==> src/rtl/ps2_game_keypad.sv <==
`timescale 1ns/1ps
`default_nettype none
// ============================================================================
//  Module      : ps2_game_keypad
//  Description : PS/2 Set-2 receiver and decoder producing the two player
//                control vectors and the start pulse for the game logic.
//  Revision    : 1.0 - initial release
// ============================================================================
module ps2_game_keypad #(
   parameter int FILTER_LEN  = 8,
   parameter int TIMEOUT_CYC = 5000
) (
   input  logic       vga_clk,
   input  logic       reset,
   input  logic       ps2_clk,
   input  logic       ps2_data,
   output logic [4:0] p1_control,
   output logic [4:0] p2_control,
   output logic       start,
   output logic       rx_err
);

   localparam int c_filt_w = $clog2(FILTER_LEN + 1);
   localparam int c_tmo_w  = $clog2(TIMEOUT_CYC + 1);
   localparam logic [c_filt_w-1:0] c_filt_last = c_filt_w'(FILTER_LEN - 1);
   localparam logic [c_tmo_w-1:0]  c_tmo_last  = c_tmo_w'(TIMEOUT_CYC - 1);

   localparam logic [1:0] c_idle   = 2'd0;
   localparam logic [1:0] c_data   = 2'd1;
   localparam logic [1:0] c_parity = 2'd2;
   localparam logic [1:0] c_stop   = 2'd3;

   logic                r_clk_meta, r_clk_sync, r_dat_meta, r_dat_sync;
   logic                r_clk_filt, r_clk_filt_d;
   logic [c_filt_w-1:0] r_filt_cnt;
   logic [1:0]          r_state;
   logic [7:0]          r_shift;
   logic [2:0]          r_bit_cnt;
   logic                r_parity;
   logic [c_tmo_w-1:0]  r_tmo_cnt;
   logic                r_byte_valid;
   logic [7:0]          r_byte;
   logic                r_rx_err;
   logic                r_ext, r_brk;
   logic [4:0]          r_p1, r_p2;
   logic                r_start;

   logic                w_fall, w_in_frame, w_stop_fall;
   logic                w_frame_ok, w_frame_err, w_timeout;
   logic [4:0]          w_p1_mask, w_p2_mask;

   // Lines idle high, so the conditioning chain resets to 1 to avoid a false edge.
   always_ff @(posedge vga_clk or posedge reset) begin
      if (reset) begin
         r_clk_meta   <= 1'b1;
         r_clk_sync   <= 1'b1;
         r_dat_meta   <= 1'b1;
         r_dat_sync   <= 1'b1;
         r_clk_filt   <= 1'b1;
         r_clk_filt_d <= 1'b1;
         r_filt_cnt   <= '0;
      end else begin
         r_clk_meta   <= ps2_clk;
         r_clk_sync   <= r_clk_meta;
         r_dat_meta   <= ps2_data;
         r_dat_sync   <= r_dat_meta;
         r_clk_filt_d <= r_clk_filt;
         if (r_clk_sync != r_clk_filt) begin
            if (r_filt_cnt == c_filt_last) begin
               r_clk_filt <= r_clk_sync;
               r_filt_cnt <= '0;
            end else begin
               r_filt_cnt <= r_filt_cnt + 1'b1;
            end
         end else begin
            r_filt_cnt <= '0;
         end
      end
   end

   assign w_fall      = r_clk_filt_d & ~r_clk_filt;
   assign w_in_frame  = (r_state != c_idle);
   assign w_stop_fall = w_fall & (r_state == c_stop);
   assign w_frame_ok  = r_dat_sync & (^{r_shift, r_parity});
   assign w_frame_err = w_stop_fall & ~w_frame_ok;
   assign w_timeout   = w_in_frame & ~w_fall & (r_tmo_cnt == c_tmo_last);

   always_ff @(posedge vga_clk or posedge reset) begin
      if (reset) begin
         r_state      <= c_idle;
         r_shift      <= '0;
         r_bit_cnt    <= '0;
         r_parity     <= 1'b0;
         r_tmo_cnt    <= '0;
         r_byte_valid <= 1'b0;
         r_byte       <= '0;
         r_rx_err     <= 1'b0;
      end else begin
         r_byte_valid <= 1'b0;
         r_rx_err     <= w_frame_err | w_timeout;
         if (!w_in_frame || w_fall) begin
            r_tmo_cnt <= '0;
         end else begin
            r_tmo_cnt <= r_tmo_cnt + 1'b1;
         end
         if (w_timeout) begin
            r_state <= c_idle;
         end else if (w_fall) begin
            case (r_state)
               c_idle: begin
                  if (!r_dat_sync) begin
                     r_state   <= c_data;
                     r_bit_cnt <= '0;
                  end
               end
               c_data: begin
                  r_shift   <= {r_dat_sync, r_shift[7:1]};
                  r_bit_cnt <= r_bit_cnt + 3'd1;
                  if (r_bit_cnt == 3'd7) begin
                     r_state <= c_parity;
                  end
               end
               c_parity: begin
                  r_parity <= r_dat_sync;
                  r_state  <= c_stop;
               end
               c_stop: begin
                  r_state      <= c_idle;
                  r_byte_valid <= w_frame_ok;
                  r_byte       <= r_shift;
               end
               default: r_state <= c_idle;
            endcase
         end
      end
   end

   always_comb begin
      w_p1_mask = 5'b00000;
      w_p2_mask = 5'b00000;
      if (r_ext) begin
         case (r_byte)
            8'h75:   w_p1_mask = 5'b00001;
            8'h72:   w_p1_mask = 5'b00010;
            8'h6B:   w_p1_mask = 5'b00100;
            8'h74:   w_p1_mask = 5'b01000;
            8'h14:   w_p1_mask = 5'b10000;
            default: w_p1_mask = 5'b00000;
         endcase
      end else begin
         case (r_byte)
            8'h1D:   w_p2_mask = 5'b00001;
            8'h1B:   w_p2_mask = 5'b00010;
            8'h1C:   w_p2_mask = 5'b00100;
            8'h23:   w_p2_mask = 5'b01000;
            8'h29:   w_p2_mask = 5'b10000;
            default: w_p2_mask = 5'b00000;
         endcase
      end
   end

   // A bad or abandoned frame drops any pending prefix so the next key is read fresh.
   always_ff @(posedge vga_clk or posedge reset) begin
      if (reset) begin
         r_ext   <= 1'b0;
         r_brk   <= 1'b0;
         r_p1    <= '0;
         r_p2    <= '0;
         r_start <= 1'b0;
      end else begin
         r_start <= 1'b0;
         if (w_frame_err || w_timeout) begin
            r_ext <= 1'b0;
            r_brk <= 1'b0;
         end else if (r_byte_valid) begin
            if (r_byte == 8'hE0) begin
               r_ext <= 1'b1;
            end else if (r_byte == 8'hF0) begin
               r_brk <= 1'b1;
            end else begin
               r_ext   <= 1'b0;
               r_brk   <= 1'b0;
               r_p1    <= r_brk ? (r_p1 & ~w_p1_mask) : (r_p1 | w_p1_mask);
               r_p2    <= r_brk ? (r_p2 & ~w_p2_mask) : (r_p2 | w_p2_mask);
               r_start <= ~r_ext & ~r_brk & (r_byte == 8'h05);
            end
         end
      end
   end

   assign p1_control = r_p1;
   assign p2_control = r_p2;
   assign start      = r_start;
   assign rx_err     = r_rx_err;

endmodule
`default_nettype wire
==> config.mk <==
export PLATFORM = asap7
export DESIGN_NAME = ps2_game_keypad
export DESIGN_NICKNAME = d
export VERILOG_FILES = /design/src/rtl/ps2_game_keypad.sv
export SDC_FILE = /design/constraint.sdc
export NUM_CORES = 1
export LEC_CHECK = 0
export ABC_AREA = 1
export CAP_MARGIN = 20
export CORE_MARGIN = 1.2
export CORE_UTILIZATION = 35
export CORNER = TC
export DETAILED_ROUTE_END_ITERATION = 12
export DONT_BUFFER_PORTS = 1
export PLACE_DENSITY = 0.63
export SYNTH_ARGS = -nofsm -noshare
export SYNTH_HDL_FRONTEND = slang
export SYNTH_SLANG_ARGS = --single-unit
==> constraint.sdc <==
# times in ps, capacitances in fF
create_clock -name vga_clk -period 930 [get_ports vga_clk]
set_input_delay 139.5 -clock vga_clk [delete_from_list [all_inputs] [get_ports vga_clk]]
set_output_delay 139.5 -clock vga_clk [all_outputs]
set_load 2 [all_outputs]
==> flow_summary.ini, run 1 <==
[clocking]
cts.path.max_buffers = 2
cts_resized = 0
clkSlewWorstSetupHoldPaths_ps = 20
cts_buffers = 9
clk_latency_ps = 61
cts_tree = built
ctsHoldBuffers = 0
clk_root_buffer_cell = BUFx4
htreeDepth = 3
cts_setup_buffers = 0
clkSinkCount = 60

[worst_setup_path]
cp.arrival_ps = 376
cp.buffers_inverters = 3
crit_cells = 9
r2r_slack_ps = 597
worstSetupPathType = flip-flop to flip-flop
cp-end-kind = flip-flop
slowest_stage = DFFASRHQNx1
cp_max_fo = 17
worstPathRequired_ps = 973
r2r_start = r_clk_filt
slowest_delay_ps = 72
worstSetupStartpointType = flip-flop
crit_chain = INVx3 > NOR2x2 > INVx1 > NOR2x2 > INVx1 > AOI21x1 > NOR3x2 > NAND3x1 > NAND2x2
startpoint = r_clk_filt
endpoint = p2_control[3]
r2r_end = p2_control[3]
path_delay_family = simple AND/OR/NAND/NOR gates
worstRegToRegCells = 9

[sta]
fin_crit_ps = 333
hold_ws_ps = 46.9
drv_slew = 0
period_share_pct = 35.8
fin_worst_skew_ps = 3.72
hold_viol = 0
setup_viol = 0
relSlewSlack_pct = 38.1
tightest_slew_ps = 198
setup-tns-final_ps = 0
rsz0062_at_grt = false
fmax_mhz = 3000
setup_ws_ps = 597

[finish]
layout_commonest_cell = INVx1
seqCellArea_sq_um = 22.7
multiInputGateArea_sq_um = 21.0
num_antenna_cells = 0
drive_above_1_share_pct = 13.9
fin_util_pct = 41.0
final_nets = 411
area_growth_pct = 13.3
final_cell_mix = INVx1, DFFASRHQNx1, TIEHIx1
n_fill_cell = 610

[grt]
grt_max_degree = 61
grt_pass1_wl_um = 1220
grt_usage_pct = 4.75
grt_overflow = 0
grt_pass1_vias = 2644

[logic_synthesis]
synth_cells = 340
synth_adder_area_share_pct = 0
ys_seq_area_share_pct = 47.9
ys_warn_count = 1
ys_seq_elements = 60
synth_area_leaders = DFFASRHQNx1, NOR2x1, INVx1
synth.top_cell.area_share_pct = 47.9
synth-xor-area-share_pct = 3.41
synth_comb_area_leader = simple AND/OR/NAND/NOR gates
synth_compound_area_share_pct = 11.8
synth_simple_gate_area_share_pct = 29.0
synth_top_area_cell = DFFASRHQNx1
synth.distinct_cells = 30
syn_avg_cell_area_sq_um = 0.140
netlist_area_sq_um = 47.4

[floorplan]
initial_core_util_pct = 36.2
core_area_sq_um = 131
io_pins = 16
dieHeight_um = 14.0
die-width_um = 14.0
num_rows = 42
dieArea_sq_um = 197

[detailed_routing]
viasPerCell = 5.72
drt-total-wl_um = 695
first_pass_iters = 2
drc = 0
vias = 2829
ant_nets = 0
drtIter0Drc = 46
wire_per_inst_um = 1.40

[place]
place_ws_ps = 597
hpwl_um = 509
globalplace.congestion = 0.548
port_buffers = 0

[run]
drv_cap = 0

[power_and_ir_drop]
ir_drop_mv = 0.999
p_per_area_nw_per_um2 = 2700
power.leakage_nw = 36.0

[min_path]
hold_path.class = flip-flop to flip-flop

[status]
status = finished, final reports clean
-- power breakdown --
part | switching [W] | leakage (nW) | internal [W]
logic | 0.0000184 | 25.3 | 0.0000110
clock network | 0.0000261 | 2.00 | 0.0000305
registers | 0.00000557 | 8.69 | 0.0000532
total | 0.0000501 | 36.0 | 0.0000947
-- logic make-up after synthesis --
| kind of cell | count (synthesis) |
|---|---|
| buffers and inverters | 76 |
| AO/OA/AOI/OAI | 55 |
| other | 1 |
| flip-flops | 60 |
| XOR/XNOR | 10 |
| AND/OR/NAND/NOR | 138 |
-- state kept, by name, indices dropped and copies added (netlist names), 2 cells and up --
| signal | flops |
|---|---|
| p2_control | 5 |
| r_tmo_cnt | 13 |
| r_bit_cnt | 3 |
| r_byte | 8 |
| r_filt_cnt | 4 |
| r_shift | 8 |
| r_state | 2 |
| p1_control | 5 |
-- worst min path at each step --
stage | startpoint | to | cells past startpoint
after floorplan | r_clk_meta | r_clk_sync | 1
after global placement | r_dat_meta | r_dat_sync | 1
after detailed placement | r_clk_meta | r_clk_sync | 1
after CTS | r_clk_meta | r_clk_sync | 1
after global routing | r_dat_meta | r_dat_sync | 1
final | r_clk_meta | r_clk_sync | 1
-- synth_stat cells --
master,number
AND2x2,16
AND3x1,28
AND3x2,1
AND4x1,5
AND5x1,4
AO21x1,27
AO32x1,2
AOI21x1,3
AOI22x1,1
BUFx12f,1
BUFx2,2
BUFx3,1
DFFASRHQNx1,60
INVx1,71
INVx3,1
NAND2x1,20
NAND2x2,3
NAND3x1,10
NAND3x2,1
NOR2x1,42
NOR2x2,3
NOR3x2,1
OA211x2,1
OA21x2,4
OAI21x1,17
OR3x1,4
TIEHIx1,1
XNOR2x2,3
XOR2x1,1
XOR2x2,6
-- metrics by stage --
step / total power [W] / instance area (sq um) / std cells
final: 0.000145 / 53.7 / 495
after global placement: 0.0000894 / 52.1 / 480
after CTS: 0.000147 / 53.7 / 495
after floorplan: 0.0000864 / 50.0 / 399
after detailed placement: 0.0000898 / 52.1 / 480
after global routing: 0.000151 / 53.7 / 495
-- metal layers --
layer  vias to the layer above  global-route usage, %  wire length [um]
M7                           -                      0                 0
M4                          14                   2.08                50
M5                           0                   1.24                14
M1                        1143                      -                 -
M2                        1576                   11.2               307
M3                          96                   8.90               322
M6                           0                      0                 0
-- area by class of cell --
class / count / area share, %
Sequential cell: 60 / 42.3
Timing Repair Buffer: 1 / 0.163
Tap cell: 84 / 4.56
Tie cell: 60 / 4.88
Clock buffer: 14 / 2.96
Inverter: 72 / 5.94
Clock inverter: 1 / 0.136
Multi-Input combinational cell: 203 / 39.0
Power figures use the tool's default switching activity.
==> run 2: changes to the inputs <==
==> constraint.sdc (replaced) <==
# times in ps, capacitances in fF
create_clock -name vga_clk -period 340 [get_ports vga_clk]
set_input_delay 51 -clock vga_clk [delete_from_list [all_inputs] [get_ports vga_clk]]
set_output_delay 51 -clock vga_clk [all_outputs]
set_load 2 [all_outputs]
==> run 2 against run 1 <==
- critical path depth unchanged
- die area stayed put
- via count is 1.6% higher
- combinational power grew to 2.9 times the previous value
- largest power group is now the clock network
- setup slack lost 580 ps
- total power grew to 2.8 times the previous value
- fmax increased by 4.3%
- sequential cell count unchanged
- worst hold slack got worse by 40 ps
- final area up 2.8%
==> flow_summary.ini, run 2 (synthesis results as in run 1) <==
[status]
status = finished, final reports clean

[worst_setup_path]
cp_max_fo = 4
slowest_delay_ps = 70
crit_chain = NOR2x1 > INVx1 > OR3x1 > NOR2x1 > AND3x1 > AND2x2 > NAND2x1 > AOI21x1 > OA21x2
worstSetupStartpointType = flip-flop
worstSetupPathType = flip-flop to flip-flop
r2r_slack_ps = 20
cpMostUsedCell = NOR2x1
cp.arrival_ps = 363
worstPathRequired_ps = 384
slowest_stage = DFFASRHQNx1
cp-end-kind = flip-flop

[detailed_routing]
vias = 2873
viasPerCell = 5.62
drtIter0Drc = 48
drc = 0
first_pass_iters = 2
ant_nets = 0
drt-total-wl_um = 676
wire_per_inst_um = 1.32

[place]
dpl_cell_area_sq_um = 53.0
port_buffers = 0
place_ws_ps = 23.2
dp_cells = 490
hpwl_um = 515
globalplace.congestion = 0.531

[floorplan]
core_area_sq_um = 131
initial_core_util_pct = 36.2
io_pins = 16
die-width_um = 14.0
dieArea_sq_um = 197
num_rows = 42
dieHeight_um = 14.0

[finish]
layout_commonest_cell = INVx1
top_register = r_tmo_cnt
final_nets = 426
largest_reg_flops = 13
fin_util_pct = 42.2
top_regs = r_tmo_cnt x13, r_byte x8, r_shift x8
instances_no_fill = 511
drive_above_1_share_pct = 17.1
area_growth_pct = 16.4
num_antenna_cells = 0
fin_area_sq_um = 55.2
final_cell_mix = INVx1, DFFASRHQNx1, TIEHIx1

[grt]
grt_overflow = 0
grt_pass1_vias = 2660
grt_usage_pct = 4.64
grt_max_degree = 33
grt_pass1_wl_um = 1170

[power_and_ir_drop]
clockPowerShare_pct = 40.4
power.leakage_nw = 38.7
p_comb_share_pct = 20.6
p_sw_share_pct = 33.0
ir_drop_mv = 2.64
pwr-share-seq_pct = 38.9
p_sw_w = 0.000136
p_per_area_nw_per_um2 = 7470
internal_power_w = 0.000276

[sta]
fin_crit_ps = 320
hold_viol = 0
tightest_slew_ps = 143
fin_worst_skew_ps = 3.70
setup-tns-final_ps = 0
drv_slew = 0
setup_ws_ps = 20.3
period_share_pct = 94.0
fmax_mhz = 3130
rsz0062_at_grt = false
relSlewSlack_pct = 55.2
setup_viol = 0

[clocking]
cts_setup_buffers = 0
clk_root_buffer_cell = BUFx4
clk_latency_ps = 61
cts_buffers = 9
clkSinkCount = 60
cts_tree = built
htreeDepth = 3
clkSlewWorstSetupHoldPaths_ps = 19
cts.path.max_buffers = 2

[min_path]
hold_path.class = input pin to flip-flop

[run]
drv_cap = 0
-- run 2: per-stage QoR --
step | hold slack (ps) | power [W]
2_1_floorplan | 40.6 | 0.000236
3_3_place_gp | 40.7 | 0.000248
3_5_place_dp | 40.7 | 0.000248
4_1_cts | 5.39 | 0.000416
5_1_grt | 2.27 | 0.000430
6_report | 7.12 | 0.000412
-- run 2: what timing repair did --
item / CTS / global route
endpoints found under the hold margin: 3 / 0
resized for setup: 0 / 0
hold buffers: 5 / 0
endpoints found under the setup margin: 0 / 0
-- run 2: routing by layer --
metal	vias up	global-route usage [%]	routed length [um]
M1	1174	-	-
M2	1615	10.7	296
M3	71	8.81	329
M4	13	1.91	35
M5	0	1.43	14
M6	0	0	0
M7	-	0	0
-- run 2: path summary, 6_finish.rpt --
kind                                    from       endpoint  cells after the start
max in group asynchronous              reset     r_shift[2]                      3
worst max-delay path            r_tmo_cnt[0]  r_tmo_cnt[12]                      9
min in group asynchronous              reset     r_state[0]                      2
worst min-delay path                 ps2_clk     r_clk_meta                      2
worst max register to register  r_tmo_cnt[0]  r_tmo_cnt[12]                      9
worst min register to register    r_clk_meta     r_clk_sync                      1
-- run 2: worst max-delay path: cells and delay by family (launching register included) --
family          cells  cell delay [ps]
simple gates        6              173
flops               1               70
compound gates      2               37
buf+inv             1               22
-- run 2: final cells by class --
| class | count | area (sq um) |
|---|---|---|
| fill | 659 | 75.8 |
| sequential | 60 | 22.7 |
| multi-input combinational | 203 | 21.0 |
| inverter | 72 | 3.19 |
| tie | 60 | 2.62 |
| tap | 84 | 2.45 |
| clock buffer | 16 | 1.87 |
| timing repair buffer | 16 | 1.39 |
-- run 2: power by group through the flow --
stage	logic, W	clock network [W]	registers [W]
floorplan	0.0000734	0	0.000163
global placement	0.0000836	0	0.000164
detailed placement	0.0000843	0	0.000164
CTS	0.0000856	0.000170	0.000161
global route	0.0000913	0.000177	0.000162
finish	0.0000851	0.000167	0.000161
==> run 3: changes to the inputs <==
--- a/config.mk
+++ b/config.mk
@@ -7,12 +7,13 @@
 export LEC_CHECK = 0
 export ABC_AREA = 1
 export CAP_MARGIN = 20
-export CORE_MARGIN = 1.2
+export CORE_MARGIN = 0.75
 export CORE_UTILIZATION = 35
 export CORNER = TC
 export DETAILED_ROUTE_END_ITERATION = 12
 export DONT_BUFFER_PORTS = 1
-export PLACE_DENSITY = 0.63
+export PLACE_DENSITY_LB_ADDON = 0.05
 export SYNTH_ARGS = -nofsm -noshare
 export SYNTH_HDL_FRONTEND = slang
 export SYNTH_SLANG_ARGS = --single-unit
+export TNS_END_PERCENT = 10
==> run 3 against run 2 <==
- final area up 0.40%
- cell count up 0.59%
- register-to-register slack improved by 5 ps
- non-clock buffer count increased by 3
- critical path type unchanged
- largest cell class unchanged
==> flow_summary.ini, run 3 (synthesis results as in run 1) <==
[finish]
fin_area_sq_um = 55.5
final_cell_mix = INVx1, DFFASRHQNx1, TIEHIx1
num_antenna_cells = 0
layout_commonest_cell = INVx1
largest_reg_flops = 13
top_regs = r_tmo_cnt x13, r_byte x8, r_shift x8
n_fill_cell = 689
area_growth_pct = 16.9
final_nets = 429
top_register = r_tmo_cnt
drive_above_1_share_pct = 17.7

[clocking]
clk_latency_ps = 63
clkSinkCount = 60
clk_root_buffer_cell = BUFx4
cts.path.max_buffers = 2
cts_buffers = 9
cts_resized = 0
clkSlewWorstSetupHoldPaths_ps = 23
htreeDepth = 3
cts_tree = built

[sta]
fin_crit_ps = 315
period_share_pct = 92.6
drv_slew = 0
fin_worst_skew_ps = 4.49
setup_viol = 0
rsz0062_at_grt = false
setup-tns-final_ps = 0
setup_ws_ps = 25.2
relSlewSlack_pct = 59.9
tightest_slew_ps = 128
hold_viol = 0
fmax_mhz = 3180

[detailed_routing]
wire_per_inst_um = 1.44
drc = 0
wl_m2_um = 355
first_pass_iters = 2
ant_nets = 0
viasPerCell = 5.59
routed-wl-m4_um = 29
drtIter0Drc = 41
vias = 2875
route.m3.wl_um = 334
drt-total-wl_um = 738

[run]
drv_cap = 0

[min_path]
hold_path.class = input pin to asynchronous set/reset pin

[grt]
grt_pass1_wl_um = 1280
grt_overflow = 0
grt_usage_pct = 5.79
grt_pass1_vias = 2757
grt_max_degree = 38

[power_and_ir_drop]
clockPowerShare_pct = 40.9
p_per_area_nw_per_um2 = 7490
p_sw_w = 0.000149
internal_power_w = 0.000266
ir_drop_mv = 2.15
power.leakage_nw = 39.1
p_comb_share_pct = 20.6
p_sw_share_pct = 35.9
pwr-share-seq_pct = 38.5

[floorplan]
dieArea_sq_um = 173
initial_core_util_pct = 36.0
dieHeight_um = 13.1
io_pins = 16
num_rows = 42
die-width_um = 13.1
core_area_sq_um = 132

[worst_setup_path]
worstSetupPathType = flip-flop to flip-flop
cp-end-kind = flip-flop
worstPathRequired_ps = 387
cp_max_fo = 4
r2r_start = r_tmo_cnt[0]
worstSetupStartpointType = flip-flop
cp.arrival_ps = 362
startpoint = r_tmo_cnt[0]

[place]
place_ws_ps = 27.4
port_buffers = 0
hpwl_um = 538
dpl_cell_area_sq_um = 53.1
globalplace.congestion = 0.511

[status]
status = finished, final reports clean
run 3: what timing repair did:
item | CTS | global route
hold buffers | 5 | 2
endpoints found under the setup margin | 0 | 0
setup buffers | 0 | 0
endpoints found under the hold margin | 19 | 2
run 3: power groups by stage:
stage               combinational (W)  clock [W]  sequential, W
detailed placement          0.0000845          0       0.000164
global route                0.0000920   0.000183       0.000162
CTS                         0.0000859   0.000174       0.000160
global placement            0.0000851          0       0.000164
finish                      0.0000856   0.000170       0.000160
floorplan                   0.0000734          0       0.000163
run 3: critical path, cell delays in order (launching register included):
cell and delay [ps]:
DFFASRHQNx1 71, NOR2x1 22, INVx1 20, OR3x1 40, NOR2x1 19, AND3x1 40, AND2x2 32, NAND2x1 16
AOI21x1 14, OA21x2 24
run 3: routing by layer:
layer | track usage [%] | vias up | share of wire, %
M2 | 14.0 | 1623 | 48
M4 | 1.83 | 19 | 3.9
M3 | 10.4 | 53 | 45
M6 | 0 | 0 | 0
M7 | 0 | - | 0
M5 | 2.44 | 0 | 2.6
M1 | - | 1180 | -
run 3: final timing paths:
| check | endpoint | slack [ps] | depth (start not counted) |
|---|---|---|---|
| worst max-delay path | r_tmo_cnt[12] | 25 | 9 |
| worst min-delay path | r_bit_cnt[2] | 10 | 2 |
| worst max register to register | r_tmo_cnt[12] | 25 | 9 |
| worst min register to register | r_clk_sync | 46 | 1 |
| max in group asynchronous | r_shift[6] | 240 | 3 |
| min in group vga_clk | r_clk_meta | 20 | 3 |
run 3: cell type report:
| type | count | area (sq um) | share of cell area (%) |
|---|---|---|---|
| multi-input combinational | 203 | 21.0 | 37.8 |
| tie | 60 | 2.62 | 4.73 |
| inverter | 72 | 3.19 | 5.76 |
| clock inverter | 4 | 0.350 | 0.631 |
| timing repair buffer | 19 | 1.62 | 2.92 |
| clock buffer | 12 | 1.50 | 2.71 |
| tap | 84 | 2.45 | 4.42 |
| sequential | 60 | 22.7 | 41.0 |
run 3: through the flow:
stage	utilization [%]	hold WS [ps]	cells	power, W
after floorplan	-	40.6	399	0.000236
after global routing	42.1	9.95	514	0.000437
final	42.1	9.90	514	0.000416
after global placement	40.3	40.7	491	0.000249
after CTS	42.0	0.659	512	0.000421
after detailed placement	40.3	40.7	491	0.000249
